`src/rtl/pipe_skid_reg_pkg.sv`:
```
// pipe_skid_reg_pkg -- shared types and constants for the pipeline skid register.
//   state_e : fill state of the register (EMPTY / BUSY / FULL)
//   OCC_W   : width of the occupancy report (counts 0..2 held entries)
//   ID_EX_W : payload width of the ID/EX bundle, the default payload width
package pipe_skid_reg_pkg;

  typedef enum logic [1:0] {
    EMPTY = 2'd0,
    BUSY  = 2'd1,
    FULL  = 2'd2
  } state_e;

  localparam int OCC_W   = 2;
  localparam int ID_EX_W = 42;

endpackage

```
`src/rtl/pipe_skid_reg_if.sv`:
```
// pipe_skid_reg_if -- valid/ready handshake bundle around one pipeline register.
//   in_valid/in_ready/in_data    : upstream side (producer -> register)
//   out_valid/out_ready/out_data : downstream side (register -> consumer)
//   modport slave  : the register itself
//   modport master : the surrounding stages (or a testbench) driving it
interface pipe_skid_reg_if import pipe_skid_reg_pkg::*; #(
  parameter int PAYLOAD_W = ID_EX_W
);

  logic                 in_valid;
  logic                 in_ready;
  logic [PAYLOAD_W-1:0] in_data;
  logic                 out_valid;
  logic                 out_ready;
  logic [PAYLOAD_W-1:0] out_data;

  modport slave (
    input  in_valid, in_data, out_ready,
    output in_ready, out_valid, out_data
  );

  modport master (
    output in_valid, in_data, out_ready,
    input  in_ready, out_valid, out_data
  );

endinterface

```
`src/rtl/pipe_sat_counter.sv`:
```
// pipe_sat_counter -- saturating up-counter.
//   clk    : clock, counts on rising edge
//   reset  : asynchronous, active-low clear
//   enable : count this cycle
//   count  : current value, sticks at all-ones instead of wrapping
module pipe_sat_counter #(
  parameter int CNT_W = 8
) (
  input  logic             clk,
  input  logic             reset,
  input  logic             enable,
  output logic [CNT_W-1:0] count
);

  // Count enabled cycles; once all-ones is reached the value is held.
  always_ff @(posedge clk or negedge reset) begin
    if (!reset) begin
      count <= '0;
    end else if (enable && (count != {CNT_W{1'b1}})) begin
      count <= count + CNT_W'(1);
    end
  end

endmodule

```
`src/rtl/pipe_skid_reg.sv`:
```
// pipe_skid_reg -- pipeline register with valid/ready handshake.
//   SKID=1 : two-entry skid buffer (main + skid), in_ready is a flop output
//   SKID=0 : single entry, in_ready = !out_valid || out_ready
// Ports:
//   clk, reset (async, active-low)
//   bus       : handshake bundle (slave side)
//   flush     : synchronous kill of all held entries
//   occupancy : number of held entries (0..2)
//   stall_cnt : saturating count of cycles with out_valid=1, out_ready=0
module pipe_skid_reg import pipe_skid_reg_pkg::*; #(
  parameter int PAYLOAD_W = ID_EX_W,
  parameter int SKID      = 1,
  parameter int CNT_W     = 8
) (
  input  logic             clk,
  input  logic             reset,
  pipe_skid_reg_if.slave   bus,
  input  logic             flush,
  output logic [OCC_W-1:0] occupancy,
  output logic [CNT_W-1:0] stall_cnt
);

  state_e               state_q, state_d;
  logic [PAYLOAD_W-1:0] main_q, skid_q;
  logic                 rdy_q;
  logic                 in_ready, out_valid;
  logic                 in_xfer, out_xfer;
  logic                 load_main, load_skid, skid_to_main;

  assign out_valid = (state_q != EMPTY);

  // In SKID=0 mode rdy_q only says "out of reset"; readiness then follows
  // the downstream side combinationally.
  assign in_ready = (SKID != 0) ? rdy_q : (rdy_q && (!out_valid || bus.out_ready));

  assign in_xfer  = bus.in_valid && in_ready;
  assign out_xfer = out_valid && bus.out_ready;

  assign bus.in_ready  = in_ready;
  assign bus.out_valid = out_valid;
  assign bus.out_data  = main_q;

  // Next-state and data-steering decisions. Flush wins over everything and
  // leaves the data registers untouched, so an input accepted alongside a
  // flush is simply dropped.
  always_comb begin
    state_d      = state_q;
    load_main    = 1'b0;
    load_skid    = 1'b0;
    skid_to_main = 1'b0;
    if (flush) begin
      state_d = EMPTY;
    end else begin
      unique case (state_q)
        EMPTY: begin
          if (in_xfer) begin
            state_d   = BUSY;
            load_main = 1'b1;
          end
        end
        BUSY: begin
          if (in_xfer && out_xfer) begin
            load_main = 1'b1;
          end else if (out_xfer) begin
            state_d = EMPTY;
          end else if (in_xfer && (SKID != 0)) begin
            state_d   = FULL;
            load_skid = 1'b1;
          end
        end
        FULL: begin
          if (out_xfer) begin
            state_d      = BUSY;
            skid_to_main = 1'b1;
          end
        end
        default: state_d = EMPTY;
      endcase
    end
  end

  // State register plus the registered ready; ready is computed from the
  // next state so it is valid in the same cycle the state is.
  always_ff @(posedge clk or negedge reset) begin
    if (!reset) begin
      state_q <= EMPTY;
      rdy_q   <= 1'b0;
    end else begin
      state_q <= state_d;
      rdy_q   <= (state_d != FULL);
    end
  end

  // Payload registers only change when a payload is accepted or moves up.
  always_ff @(posedge clk or negedge reset) begin
    if (!reset) begin
      main_q <= '0;
      skid_q <= '0;
    end else begin
      if (load_main) begin
        main_q <= bus.in_data;
      end else if (skid_to_main) begin
        main_q <= skid_q;
      end
      if (load_skid) begin
        skid_q <= bus.in_data;
      end
    end
  end

  // Occupancy decoded straight from the state.
  always_comb begin
    occupancy = '0;
    unique case (state_q)
      EMPTY:   occupancy = OCC_W'(0);
      BUSY:    occupancy = OCC_W'(1);
      FULL:    occupancy = OCC_W'(2);
      default: occupancy = OCC_W'(0);
    endcase
  end

  pipe_sat_counter #(
    .CNT_W (CNT_W)
  ) u_stall_cnt (
    .clk    (clk),
    .reset  (reset),
    .enable (out_valid && !bus.out_ready),
    .count  (stall_cnt)
  );

endmodule

```
`src/flat_wrapper.sv`:
```
// flat-port wrapper written by rule: the top's interface ports become plain ports
module pipe_skid_reg_flat import pipe_skid_reg_pkg::*;
#(
  parameter int PAYLOAD_W = ID_EX_W,
  parameter int SKID      = 1,
  parameter int CNT_W     = 8
)
  (clk, reset, flush, occupancy, stall_cnt, bus_in_valid, bus_in_data, bus_out_ready, bus_in_ready, bus_out_valid, bus_out_data);
  pipe_skid_reg_if #(.PAYLOAD_W(PAYLOAD_W)) bus_i ();
  input  logic clk;
  input  logic reset;
  input  logic flush;
  output logic [OCC_W-1:0] occupancy;
  output logic [CNT_W-1:0] stall_cnt;
  input wire logic [$bits(bus_i.in_valid)-1:0] bus_in_valid;
  input wire logic [$bits(bus_i.in_data)-1:0] bus_in_data;
  input wire logic [$bits(bus_i.out_ready)-1:0] bus_out_ready;
  output wire logic [$bits(bus_i.in_ready)-1:0] bus_in_ready;
  output wire logic [$bits(bus_i.out_valid)-1:0] bus_out_valid;
  output wire logic [$bits(bus_i.out_data)-1:0] bus_out_data;
  assign bus_i.in_valid = bus_in_valid;
  assign bus_i.in_data = bus_in_data;
  assign bus_i.out_ready = bus_out_ready;
  assign bus_in_ready = bus_i.in_ready;
  assign bus_out_valid = bus_i.out_valid;
  assign bus_out_data = bus_i.out_data;
  pipe_skid_reg #(.PAYLOAD_W(PAYLOAD_W), .SKID(SKID), .CNT_W(CNT_W)) u_core (.clk(clk), .reset(reset), .bus(bus_i), .flush(flush), .occupancy(occupancy), .stall_cnt(stall_cnt));
endmodule
```
`config.mk`:
```
export PLATFORM = ihp-sg13g2
export DESIGN_NAME = pipe_skid_reg_flat
export DESIGN_NICKNAME = d
export VERILOG_FILES = /design/src/rtl/pipe_skid_reg_pkg.sv /design/src/rtl/pipe_skid_reg_if.sv /design/src/rtl/pipe_sat_counter.sv /design/src/rtl/pipe_skid_reg.sv /design/src/flat_wrapper.sv
export SDC_FILE = /design/constraint.sdc
export NUM_CORES = 1
export LEC_CHECK = 0
export ABC_CLOCK_PERIOD_IN_PS = 1300
export BUFFER_PORTS_ARGS = -buffer_cell sg13g2_buf_4
export CORE_AREA = 20 20 190 109
export CTS_CLUSTER_DIAMETER = 80
export CTS_CLUSTER_SIZE = 5
export DETAILED_ROUTE_END_ITERATION = 10
export DIE_AREA = 0 0 210 129
export PLACE_DENSITY = 0.87
export SETUP_SLACK_MARGIN = 0.02
export SLEW_MARGIN = 20
export SYNTH_ARGS = -nofsm -noshare
export SYNTH_HDL_FRONTEND = slang
export SYNTH_HIERARCHICAL = 1
export SYNTH_SLANG_ARGS = --single-unit
```
`constraint.sdc`:
```
create_clock -name clk -period 1.3 [get_ports clk]
set_input_delay 0.13 -clock clk [delete_from_list [all_inputs] [get_ports clk]]
set_output_delay 0.13 -clock clk [all_outputs]
set_load 0.03 [all_outputs]
```
Word-level counts from Yosys, hierarchy flattened
Cells that the tools add are included.

storage, ports and cells
  bits in registers = 95
  input port bits = 47
  word-level logic and storage cells = 40

cells by class
  add/subtract/negate cells = 1
  equality and inequality tests = 4
  multiplexer cells = 21
  reduce and logical (&&, ||, !) cells = 9

operators by type and width
  cell                                           count
  2-to-1 mux 42 bit                              2
  2-to-1 mux 2 bit                               6
  2-to-1 mux 1 bit                               10
  adder 8 x 1 -> 8 bit, second input constant    1
  != test 8 bit, second input constant           1
  one-hot mux 2 bit (3 select lines)             1
  logical AND 1 bit                              5
  one-hot mux 2 bit (2 select lines)             1
  nonzero test 2 bit                             2
  == test 2 x 1 -> 1 bit, second input constant  1
  == test 2 bit, second input constant           1
  logical NOT 2 bit                              1
  != test 2 bit, second input constant           1
  one-hot mux 1 bit (2 select lines)             1
  logical NOT 1 bit                              1

Longest topological paths before layout
Gate-level depths: netlist (run 1).

  depth after elaboration = 7
  depth in mapped cells = 6

Hierarchy
The synthesis (run 1) kept the hierarchy.

by module, submodules not included
  module            instances  cells an instance  area each (um^2)  sequential area each (um^2)
  pipe_skid_reg     1          251                6976.4            4262.0
  pipe_sat_counter  1          33                 669.5             391.9

Least setup slack after synthesis (run 1)
Ideal clock, no wire load.

  path kind = reg2reg
  start = reg u_core.rdy_q, in the netlist u_core/bus.in_ready
  end = reg u_core.main_q[0], in the netlist u_core/bus.out_data[0]
  setup time = 122 ps
  arrival time = 1176 ps
  data required time = 1178 ps
  slack = 1 ps
  cell stages (with the launch flop) = 6
  path buffers = 1
  clock period less this slack = 1299 ps
  cells stage by stage = dfrbpq_1 > nand3b_1 > nor3_2 > buf_8 > mux2_1 > mux2_1

between the ends
  longest elaborated chain between the ends = 6
  elaborated cells between the ends (all ways) = 8
  those cells by class = mux: 5; reduce/logical: 3

ends and longest elaborated chain
  what                                                     line                  source
  start, declared                                          pipe_skid_reg.sv:25   logic rdy_q;
  start signal, assigned                                   pipe_skid_reg.sv:90   rdy_q <= (state_d != FULL);
  logical AND 1 bit *                                      pipe_skid_reg.sv:36   assign in_xfer = bus.in_valid && in_ready;
  logical AND 1 bit                                        pipe_skid_reg.sv:62   if (in_xfer && out_xfer) begin
  2-to-1 mux 1 bit                                         pipe_skid_reg.sv:62
  one-hot mux 1 bit (2 select lines) *                     pipe_skid_reg.sv:54   unique case (state_q)
  2-to-1 mux 1 bit *                                       pipe_skid_reg.sv:51   if (flush) begin
  2-to-1 mux 42 bit or nonzero test 2 bit (tied branches)  n/a
  end signal, assigned                                     pipe_skid_reg.sv:101  main_q <= bus.in_data;
  end signal, assigned                                     pipe_skid_reg.sv:103  main_q <= skid_q;
  end, declared                                            pipe_skid_reg.sv:24   logic [PAYLOAD_W-1:0] main_q, skid_q;

Mark *: on every way between the ends. The rest lies on a longest branch, timed or not.
A chain may end at the register's enable or synchronous reset.

Worst setup path in the final report (run 1)
  start = reg u_core.state_q[1]
  end = reg u_core.main_q[15], in the netlist u_core/bus.out_data[15]

between the ends
  longest elaborated chain between the ends = 7
  elaborated cells between the ends (all ways) = 14
  those cells by class = eq/ne: 2; mux: 7; reduce/logical: 5

ends and longest elaborated chain
  what                                                     line                 source
  start, declared                                          pipe_skid_reg.sv:23  state_e state_q, state_d;
  start signal, assigned                                   pipe_skid_reg.sv:89  state_q <= state_d;
  nonzero test 2 bit                                       pipe_skid_reg.sv:30  assign out_valid = (state_q != EMPTY);
  logical AND 1 bit                                        pipe_skid_reg.sv:37  assign out_xfer = out_valid && bus.out_ready;
  logical AND 1 bit                                        pipe_skid_reg.sv:62
  2-to-1 mux 1 bit                                         pipe_skid_reg.sv:62
  one-hot mux 1 bit (2 select lines)                       pipe_skid_reg.sv:54
  2-to-1 mux 1 bit                                         pipe_skid_reg.sv:51
  2-to-1 mux 42 bit or nonzero test 2 bit (tied branches)  n/a

Several ways; a longest one is shown, not always the timed one.

==> results of run 1 <==
-- cell type report --
cell class | count | area (um^2) | share of cell area (%)
clock buffers | 31 | 851 | 8.24
clock inverters | 1 | 5.44 | 0.0527
inverters | 5 | 27.2 | 0.264
multi-input cells | 170 | 2760 | 26.8
flip-flops and latches | 95 | 4660 | 45.1
repair buffers | 151 | 2020 | 19.6
-- worst max-delay path, cell delays in order (launching register included) --
cell and delay (ns):
dfrbpq_2 0.20, nand3b_1 0.08, buf_4 0.10, buf_1 0.07
nor2_1 0.03, o21ai_1 0.16, buf_4 0.17, buf_1 0.12
mux2_1 0.19
-- synth_stat cells --
cell,count
nor3_1,1
buf_4,5
xnor2_1,2
nor2b_1,1
buf_2,5
or2_1,1
nand2_1,6
nand3_1,3
dfrbpq_1,95
and2_1,3
and4_1,2
nand3b_1,1
nor3_2,1
and4_2,1
nor4_1,1
nand2b_1,3
a21oi_1,5
nor2_1,5
mux2_2,3
buf_8,4
inv_1,5
o21ai_1,3
a21o_1,1
mux2_1,127
-- state kept, by name, summed over array words and instances, names as in the netlist --
signal / count
u_core/bus.in_ready: 1
u_core/bus.out_data: 42
u_core/skid_q: 42
u_core/state_q: 2
u_core/u_stall_cnt/count: 8
-- per-stage QoR --
step	std cells	hold slack, ns	area, um^2	TNS [ns]
detailed placement	410	0.287	9290	0
global route	453	0.00904	10300	-0.0188
floorplan	284	0.186	7650	0
finish	453	0.0319	10300	0
global placement	410	0.278	9290	0
CTS	445	0.0158	10200	0
-- how the worst max path moves through the flow --
stage	start	endpoint	slack [ns]	cells after the start
final	u_core/state_q[1]$_DFF_PN0_	u_core/bus.out_data[15]$_DFFE_PN0P_	0.06	8
after global routing	u_core/state_q[1]$_DFF_PN0_	u_core/bus.out_data[15]$_DFFE_PN0P_	-0.01	8
after global placement	u_core/state_q[1]$_DFF_PN0_	u_core/bus.out_data[25]$_DFFE_PN0P_	0.1	6
after CTS	u_core/state_q[1]$_DFF_PN0_	u_core/bus.out_data[26]$_DFFE_PN0P_	0.02	6
after detailed placement	u_core/state_q[1]$_DFF_PN0_	u_core/bus.out_data[24]$_DFFE_PN0P_	0.03	6
after floorplan	u_core/bus.in_ready$_DFF_PN0_	u_core/bus.out_data[0]$_DFFE_PN0P_	0.06	5
-- placed cells by master, fill, tap and decap left out, types with 2 or more instances in the layout --
master,netlist,routed
mux2_1,127,127
buf_4,5,107
dfrbpq_1,95,93
buf_1,0,39
buf_16,0,17
buf_2,5,12
buf_8,4,6
inv_1,5,6
nand2_1,6,6
nor2_1,5,5
a21oi_1,5,5
nand2b_1,3,3
and2_1,3,3
o21ai_1,3,3
nand3_1,3,3
mux2_2,3,3
dfrbpq_2,0,2
and4_1,2,2
xnor2_1,2,2
-- logic make-up after synthesis --
logic type / count (synthesis) / share of synthesized area, %
multiplexers: 130 / 30.9
flip-flops: 95 / 60.9
AND/OR/NAND/NOR: 29 / 3.58
buffers and inverters: 19 / 3.13
AO/OA/AOI/OAI: 9 / 1.12
XOR/XNOR: 2 / 0.380
-- power by group --
part	internal, mW	switching, mW	total [mW]
registers	5.34	0.425	5.76
clock network	1.96	0.891	2.85
logic	1.41	1.13	2.54
-- layer usage --
layer   global-route usage [%]  wire [um]  up-vias
Metal4                       0        247        2
Metal5                       0          3        -
Metal1                       -          -     1418
Metal3                    9.46       5130       47
Metal2                    21.8       9260     1282
-- what timing repair did --
| item | in CTS | in global routing |
|---|---|---|
| hold buffers | 1 | 0 |
| pin swaps | 0 | 1 |
| cloned | 0 | 0 |
| setup endpoints to repair | 7 | 69 |
| hold endpoints to repair | 1 | 0 |
| setup buffers | 2 | 8 |
| gates resized for setup | 0 | 11 |
==> key figures, run 1 <==
Logic synthesis
  – Syn nets: 331
  – Netlist cell types: 24
  – Seq/Total Area, Yosys: 60.9%
  – Ys Warns: 5
  – Top cells by area, synth: dfrbpq_1 61%, mux2_1 30%, buf_8 1.2%
  – Mapped Area: 7650 um^2
  – Area leader, netlist: dfrbpq_1
  – Syn_area_per_cell: 26.9 um^2
  – Area share of the largest cell type after synthesis: 60.9%
  – Number of synthesized register bits: 95
  – Cells after Synth: 284

Placed design
  – Pre-CTS setup slack: 0.0322 ns
  – Post-DP HPWL: 11,300 um
  – Placer Congestion: 0.526
  – PortBufs: 100

Timing
  – Rel. slew slack: 90.9%
  – Final hold vios: 0
  – Fmax: 805 MHz
  – Max-fanout violation count: 1
  – Final worst slack: 0.0577 ns
  – Slew Limit Fails: 0
  – Max Clock Skew: 0.00532 ns
  – Tcrit/Tclk final: 95.6%
  – Final setup fails: 0
  – RSZ-0062 raised after global routing: yes
  – Tightest Pin Transition: 0.229 ns
  – Min Clock Period, post-route: 1.24 ns

Worst setup path
  – Worst Setup End Kind: flop
  – Critical path arrival: 1.41 ns
  – Worst EP required: 1.47 ns
  – Worst r2r path cells: 8
  – Element type at the critical path start: flop
  – Reg2reg end: u_core/bus.out_data[15]$_DFFE_PN0P_
  – Max FO, Critical Path: 6
  – Setup slack, reg-to-reg: 0.06 ns
  – Worst Setup Path Type: reg -> reg
  – R2r startpoint: u_core/state_q[1]$_DFF_PN0_

Cells and area
  – Finished Core Util: 73.3%
  – Area Growth Syn to Fin: 35.1%
  – Fill cells: 527
  – Nets: 487
  – Share of post-route cells with drive strength above 1: 33.1%
  – Ant diodes: 0

Die
  – Core area: 14,100 um^2
  – Tapcells: 0
  – Row count: 22
  – Full die area: 27,100 um^2
  – Die width: 210 um
  – Initial Util: 54.3%
  – Die Y: 129 um
  – IO Pins: 101

Run status
  – Failing checks: fanout limit
  – Status: finished with violations

Pwr
  – Worst vdd ir: 5.82 mV
  – Pwr per Cell Area: 1080 nW/um^2
  – Leak: 346 nW
  – Final Power: 11.2 mW

GRT
  – Total grt overflow: 0
  – Pin count of the biggest net entering global routing: 17
  – First-pass GRT wire length: 22,300 um
  – Vias in the first global route: 3,007
  – Initial antenna violation count: 0
  – Gr usage total: 7.35%

Route
  – WL/cell: 32.3 um
  – Post-DRT Antenna Nets: 0
  – Routed WL: 14,600 um
  – First-iteration detailed-routing DRC count: 114
  – Post-route DRC: 0
  – Drt via density: 6.07
  – Vias: 2,749
  – Initial DRT Pass Iterations: 4

Clock tree
  – Root Buffer: buf_8
  – # H-tree levels: 4
  – Cts bufs inserted: 17
  – Clock sink count: 95
  – Max Buffers Root-to-Sink: 2
  – Clk Latency, worst-skew pair: 0.29 ns
  – TritonCTS clock tree: built
  – Worst-path clk slew: 0.03 ns

Min path
  – Hold Crit Class: in -> reg
  – WHS Path Cells: 2
  – Hold EP: u_core/skid_q[10]$_DFFE_PN0P_
  – Hold_sp: bus_in_data[10]

Job
  – Maxcap violations: 0
(Power assumes the default switching activity.)
==> run 2, diff against run 1 <==
--- a/config.mk
+++ b/config.mk
@@ -6,13 +6,13 @@
 export NUM_CORES = 1
 export LEC_CHECK = 0
 export ABC_CLOCK_PERIOD_IN_PS = 1300
-export BUFFER_PORTS_ARGS = -buffer_cell sg13g2_buf_4
-export CORE_AREA = 20 20 190 109
+export BUFFER_PORTS_ARGS = -buffer_cell sg13g2_buf_2
+export CORE_AREA = 20 20 196 112
 export CTS_CLUSTER_DIAMETER = 80
 export CTS_CLUSTER_SIZE = 5
 export DETAILED_ROUTE_END_ITERATION = 10
-export DIE_AREA = 0 0 210 129
-export PLACE_DENSITY = 0.87
+export DIE_AREA = 0 0 216 132
+export PLACE_DENSITY = 0.82
 export SETUP_SLACK_MARGIN = 0.02
 export SLEW_MARGIN = 20
 export SYNTH_ARGS = -nofsm -noshare
==> run 2 against run 1 <==
Against the previous run:
- the flow still finishes with violations (fanout limit)
- clock power hardly changed
- sequential power hardly changed
- clock skew is 0.0016 ns lower
- via count is 1.8% higher
- flip-flop and latch count stayed put
- register-to-register slack hardly changed
- critical path type unchanged
- highest routed layer is now Metal4
==> key figures, run 2 (same netlist as run 1, synthesis figures left out) <==
Worst setup path
  – Worst EP required: 1.47 ns (about the same)
  – Element type at the critical path start: flop
  – Critical path arrival: 1.41 ns (about the same)
  – Slowest-stage cell, CP: dfrbpq_1
  – CP bufs+invs: 3 (-1)
  – CP max stage delay: 0.20 ns (about the same)
  – Max FO, Critical Path: 7 (+1)
  – Cells along the critical path: nand3b_1 > buf_4 > a21oi_2 > o21ai_1 > buf_4 > buf_4 > mux2_1
  – Worst path top cell family by delay: buffers and inverters
  – Worst Setup End Kind: flop
  – Worst Setup Path Type: reg -> reg
  – Most Frequent Cell on Critical Path: buf_4
  – R2r startpoint: u_core/state_q[1]$_DFF_PN0_
  – Critical path origin: u_core/state_q[1]$_DFF_PN0_

Die
  – Core area: 15,300 um^2 (+8.4%)
  – Row count: 23 (+4.5%)
  – Die width: 216 um (+2.9%)
  – Full die area: 28,500 um^2 (+5.2%)
  – Initial Util: 50.1% (-4.2 points)
  – IO Pins: 101 (unchanged)
  – Tapcells: 0 (unchanged)
  – Die Y: 132 um (+2.3%)

Pwr
  – Sequential power share: 52.9% (+1.3 points)
  – Sw power: 2.43 mW (-0.88%)
  – Final Power: 10.8 mW (-2.8%)
  – Leak: 430 nW (+24%)
  – Internal power: 8.42 mW (-3.3%)
  – Clock power share: 26.2% (+0.6 points)
  – Pwr per Cell Area: 1100 nW/um^2 (+1.8%)
  – Worst vdd ir: 9.69 mV (+66%)
  – Net Sw Frac: 22.4% (+0.43 points)
  – Combinational share of power: 20.9% (-1.9 points)

Cells and area
  – Number of cells in the finished layout apart from fillers: 463 (+2.2%)
  – Nets: 497 (+2.1%)
  – Ant diodes: 0 (unchanged)
  – Share of post-route cells with drive strength above 1: 32.2% (-0.93 points)
  – Fill cells: 669 (+27%)
  – Finished Core Util: 64.6% (-8.7 points)
  – Cell area after layout: 9860 um^2 (-4.5%)
  – Most common cell after layout, fill and taps aside: mux2_1
  – Most frequent cells in the layout: 127 x mux2_1, 109 x buf_2, 94 x dfrbpq_1
  – Area Growth Syn to Fin: 29.0%

Timing
  – Tightest Pin Transition: 0.232 ns (+0.00315 ns)
  – Rel. slew slack: 90.8% (-0.13 points)
  – Max-fanout violation count: 1 (unchanged)
  – Final hold vios: 0 (unchanged)
  – Min Clock Period, post-route: 1.24 ns (-0.00492 ns)
  – Tcrit/Tclk final: 95.2% (-0.38 points)
  – Post-Route Setup TNS: 0 ns (unchanged)
  – Fmax: 808 MHz (+0.40%)
  – Max Clock Skew: 0.00373 ns (-0.00160 ns)
  – WHS: 0.0229 ns (-0.00906 ns)
  – RSZ-0062 raised after global routing: yes
  – Slew Limit Fails: 0 (unchanged)
  – Final setup fails: 0 (unchanged)
  – Final worst slack: 0.0626 ns (+0.00492 ns)

Route
  – Post-route DRC: 0 (unchanged)
  – Metal2 Wirelength: 9320 um (+0.67%)
  – Post-DRT Antenna Nets: 0 (unchanged)
  – Drt via density: 6.05 (-0.38%)
  – Vias: 2,799 (+1.8%)
  – Initial DRT Pass Iterations: 4 (unchanged)
  – Metal4 WL post-DR: 202 um (-18%)
  – Metal3 routed WL: 5310 um (+3.5%)
  – Routed WL: 14,800 um (+1.3%)
  – First-iteration detailed-routing DRC count: 117 (+2.6%)
  – WL/cell: 32.0 um (-0.86%)

Placed design
  – DP Cell Count: 411 (+0.24%)
  – Pre-CTS setup slack: -0.0115 ns (-0.0437 ns)
  – Placer Congestion: 0.542 (+2.9%)
  – Area post-placement: 8730 um^2 (-5.9%)
  – Post-DP HPWL: 11,600 um (+3.2%)
  – PortBufs: 100 (unchanged)

Clock tree
  – # H-tree levels: 4 (unchanged)
  – Clk Latency, worst-skew pair: 0.29 ns (about the same)
  – Max Buffers Root-to-Sink: 2 (unchanged)
  – Cts bufs inserted: 17 (unchanged)
  – TritonCTS clock tree: built
  – Clock sink count: 95 (unchanged)
  – Root Buffer: buf_8
  – Worst-path clk slew: 0.03 ns (about the same)

GRT
  – Initial antenna violation count: 0 (unchanged)
  – Pin count of the biggest net entering global routing: 17 (unchanged)
  – Total grt overflow: 0 (unchanged)
  – Vias in the first global route: 3,032 (+0.83%)
  – First-pass GRT wire length: 22,200 um (-0.74%)
  – Gr usage total: 6.89% (-0.46 points)

Min path
  – Hold_sp: flush
  – Hold Crit Class: in -> reg

Run status
  – Status: finished with violations
  – Failing checks: fanout limit

Job
  – Maxcap violations: 0 (unchanged)
-- run 2: cell type report --
class                   count  area, um^2  share of cell area, %
clock buffers              31         851                   8.63
clock inverters             1        5.44                 0.0552
multi-input cells         170        2760                   28.0
inverters                   5        27.2                  0.276
flip-flops and latches     95        4660                   47.2
repair buffers            161        1560                   15.9
-- run 2: final timing paths --
| path | endpoint | slack [ns] | depth (start not counted) |
|---|---|---|---|
| worst min-delay path | u_core/state_q[0]$_DFF_PN0_ | 0.02 | 2 |
| worst max-delay path | u_core/bus.out_data[16]$_DFFE_PN0P_ | 0.06 | 7 |
| max in group asynchronous | u_core/u_stall_cnt/count[6]$_DFFE_PN0P_ | 0.74 | 3 |
| worst min register to register | u_core/bus.out_data[13]$_DFFE_PN0P_ | 0.31 | 1 |
| min in group asynchronous | u_core/bus.out_data[39]$_DFFE_PN0P_ | 0.08 | 1 |
| worst max register to register | u_core/bus.out_data[16]$_DFFE_PN0P_ | 0.06 | 7 |
-- run 2: what timing repair did --
| item | CTS | global route |
|---|---|---|
| pin swaps | 1 | 2 |
| hold buffers | 0 | 0 |
| resized for setup | 4 | 15 |
| setup endpoints to repair | 42 | 70 |
| setup buffers | 3 | 17 |
| hold endpoints to repair | 0 | 0 |
| gates cloned | 0 | 0 |
-- run 2: power groups by stage --
stage	Combinational (mW)	Clock [mW]	Sequential (mW)
3_3_place_gp	2.18	0	5.71
5_1_grt	2.42	2.99	5.81
4_1_cts	2.28	2.87	5.75
6_report	2.27	2.84	5.74
2_1_floorplan	0.889	0	6.23
3_5_place_dp	2.26	0	5.77
-- run 2: layer usage --
layer / track usage, % / vias to the layer above / share of wire [%]
Metal5: 0 / - / 0
Metal4: 0.252 / 0 / 1.4
Metal3: 9.22 / 38 / 36
Metal2: 19.5 / 1323 / 63
Metal1: - / 1438 / -
==> run 3, diff against run 2 <==
--- a/config.mk
+++ b/config.mk
@@ -13,6 +13,7 @@
 export DETAILED_ROUTE_END_ITERATION = 10
 export DIE_AREA = 0 0 216 132
 export PLACE_DENSITY = 0.82
+export REMOVE_ABC_BUFFERS = 1
 export SETUP_SLACK_MARGIN = 0.02
 export SLEW_MARGIN = 20
 export SYNTH_ARGS = -nofsm -noshare
==> run 3 against run 2 <==
Against the previous run:
- the run still ends with fanout limit unresolved
- flip-flop and latch count unchanged
- final area down 0.96%
- cell count down 3.7%
- setup slack worse by 0.048 ns
- hold slack better by 0.0092 ns
- largest power group unchanged
- highest routed layer unchanged
==> key figures, run 3 (same netlist as run 1, synthesis figures left out) <==
Placed design
  – PortBufs: 100 (unchanged)
  – DP Cell Count: 411 (unchanged)
  – Post-DP HPWL: 11,200 um (-3.6%)
  – Placer Congestion: 0.507 (-6.4%)
  – Pre-CTS setup slack: 0.0109 ns (+0.0224 ns)

GRT
  – Gr usage total: 6.56% (-0.33 points)
  – Vias in the first global route: 2,957 (-2.5%)
  – Pin count of the biggest net entering global routing: 17 (unchanged)
  – First-pass GRT wire length: 21,000 um (-5.1%)
  – Total grt overflow: 0 (unchanged)
  – Initial antenna violation count: 0 (unchanged)

Cells and area
  – Area of the multi-input gates: 2760 um^2 (+0.20%)
  – Number of cells in the finished layout apart from fillers: 446 (-3.7%)
  – Most frequent cells in the layout: 127 x mux2_1, 109 x buf_2, 93 x dfrbpq_1
  – Finished Core Util: 63.9% (-0.62 points)
  – FF+latch area: 4660 um^2 (about the same)
  – Share of post-route cells with drive strength above 1: 33.2% (+1.0 points)
  – Nets: 494 (-0.60%)
  – Fill cells: 663 (-0.90%)
  – Ant diodes: 0 (unchanged)
  – Most common cell after layout, fill and taps aside: mux2_1
  – Area Growth Syn to Fin: 27.7%

Worst setup path
  – Most Frequent Cell on Critical Path: buf_2
  – CP max stage delay: 0.20 ns (about the same)
  – CP bufs+invs: 3 (unchanged)
  – Max FO, Critical Path: 7 (unchanged)
  – Cells along the critical path: nand3b_1 > buf_2 > nor4_2 > buf_2 > buf_4 > mux2_1
  – Reg2reg end: u_core/skid_q[35]$_DFFE_PN0P_
  – Worst path top cell family by delay: buffers and inverters
  – Worst r2r path cells: 6 (-1)
  – Worst Setup End Kind: flop
  – Critical path origin: u_core/state_q[1]$_DFF_PN0_
  – Element type at the critical path start: flop
  – Critical path arrival: 1.46 ns (+0.05 ns)
  – R2r startpoint: u_core/state_q[1]$_DFF_PN0_
  – Worst Setup Path Type: reg -> reg
  – Worst EP required: 1.48 ns (about the same)
  – Slowest-stage cell, CP: dfrbpq_2
  – Setup slack, reg-to-reg: 0.02 ns (-0.05 ns)

Clock tree
  – Clock sink count: 95 (unchanged)
  – Root Buffer: buf_8
  – Clk Latency, worst-skew pair: 0.30 ns (about the same)
  – Worst-path clk slew: 0.03 ns (about the same)
  – Cts bufs inserted: 17 (unchanged)
  – # H-tree levels: 4 (unchanged)
  – Max Buffers Root-to-Sink: 2 (unchanged)
  – TritonCTS clock tree: built

Timing
  – Fmax: 778 MHz (-3.7%)
  – Min Clock Period, post-route: 1.28 ns (+0.0475 ns)
  – Slew Limit Fails: 0 (unchanged)
  – Rel. slew slack: 91.1% (+0.32 points)
  – Tightest Pin Transition: 0.224 ns (-0.00814 ns)
  – Final worst slack: 0.0151 ns (-0.0475 ns)
  – Max-fanout violation count: 1 (unchanged)
  – RSZ-0062 raised after global routing: yes
  – Tcrit/Tclk final: 98.8% (+3.7 points)
  – Final setup fails: 0 (unchanged)
  – Max Clock Skew: 0.0122 ns (+0.00845 ns)
  – Final hold vios: 0 (unchanged)

Min path
  – WHS Path Cells: 2 (unchanged)
  – Hold EP: u_core/skid_q[12]$_DFFE_PN0P_
  – Hold_sp: bus_in_data[12]
  – Hold Crit Class: in -> reg

Route
  – Post-DRT Antenna Nets: 0 (unchanged)
  – First-iteration detailed-routing DRC count: 100 (-15%)
  – Post-route DRC: 0 (unchanged)
  – Vias: 2,775 (-0.86%)
  – Drt via density: 6.22 (+2.9%)
  – WL/cell: 32.5 um (+1.5%)
  – Initial DRT Pass Iterations: 4 (unchanged)
  – Routed WL: 14,500 um (-2.2%)

Pwr
  – Pwr per Cell Area: 1090 nW/um^2 (-0.57%)
  – Worst vdd ir: 15.6 mV (+61%)
  – Leak: 438 nW (+1.8%)
  – Final Power: 10.7 mW (-1.5%)

Die
  – Core area: 15,300 um^2 (unchanged)
  – Full die area: 28,500 um^2 (unchanged)
  – Tapcells: 0 (unchanged)
  – IO Pins: 101 (unchanged)
  – Initial Util: 50.1% (unchanged)
  – Die width: 216 um (unchanged)
  – Row count: 23 (unchanged)
  – Die Y: 132 um (unchanged)

Run status
  – Status: finished with violations
  – Failing checks: fanout limit

Job
  – Maxcap violations: 0 (unchanged)
run 3: cell count changes in the layout (fill, tap and decap cells not counted), sizes merged:
cell,previous run,this run
dlygate4sd3,0,3
buf,192,172
run 3: area by class of cell:
type | instances | share of cell area [%]
Clock buffer | 17 | 7.67
Clock inverter | 1 | 0.0557
Inverter | 5 | 0.279
Multi-Input combinational cell | 170 | 28.3
Sequential cell | 95 | 47.7
Timing Repair Buffer | 158 | 16.0
run 3: routing by layer:
layer,vias up,wire (um),global-route usage [%]
Metal1,1417,-,-
Metal2,1322,8960,18.2
Metal3,36,5440,9.19
Metal4,0,105,0
Metal5,-,0,0
run 3: stage by stage:
| step | TNS (ns) | area [um^2] | hold WS, ns |
|---|---|---|---|
| 6_report | 0 | 9770 | 0.0321 |
| 5_1_grt | -0.138 | 9770 | 0.000355 |
| 4_1_cts | 0 | 9510 | 0.0162 |
| 3_5_place_dp | 0 | 8710 | 0.289 |
| 3_3_place_gp | 0 | 8710 | 0.284 |
| 2_1_floorplan | -154.11 | 7430 | 0.186 |
run 3: power by group:
group | internal, mW | switching (mW)
Clock | 1.84 | 0.838
Sequential | 5.34 | 0.402
Combinational | 1.12 | 1.15
run 3: worst reg2reg max path, delay by kind of cell, from the launching register on:
family	cells	stage delay, ns
muxes	1	0.17
and+or+nand+nor	2	0.35
buffers and inverters	3	0.44
DFF	1	0.20
run 3: worst max path at each step:
stage                                    end  slack, ns  cells after the start
2_1_floorplan   u_core/skid_q[0]$_DFFE_PN0P_      -2.45                      3
3_3_place_gp   u_core/skid_q[27]$_DFFE_PN0P_       0.06                      5
3_5_place_dp   u_core/skid_q[18]$_DFFE_PN0P_       0.01                      5
4_1_cts         u_core/skid_q[2]$_DFFE_PN0P_      0.004                      5
5_1_grt        u_core/skid_q[38]$_DFFE_PN0P_      -0.03                      6
6_report       u_core/skid_q[35]$_DFFE_PN0P_       0.02                      6
run 3: timing repair:
action                                 4_1_cts  5_1_grt
pin swaps                                    0        3
gates cloned                                 0        0
gates resized for setup                      2       22
setup endpoints to repair                   19       66
setup buffers                                2       12
hold buffers                                 1        2
endpoints found under the hold margin        1        2
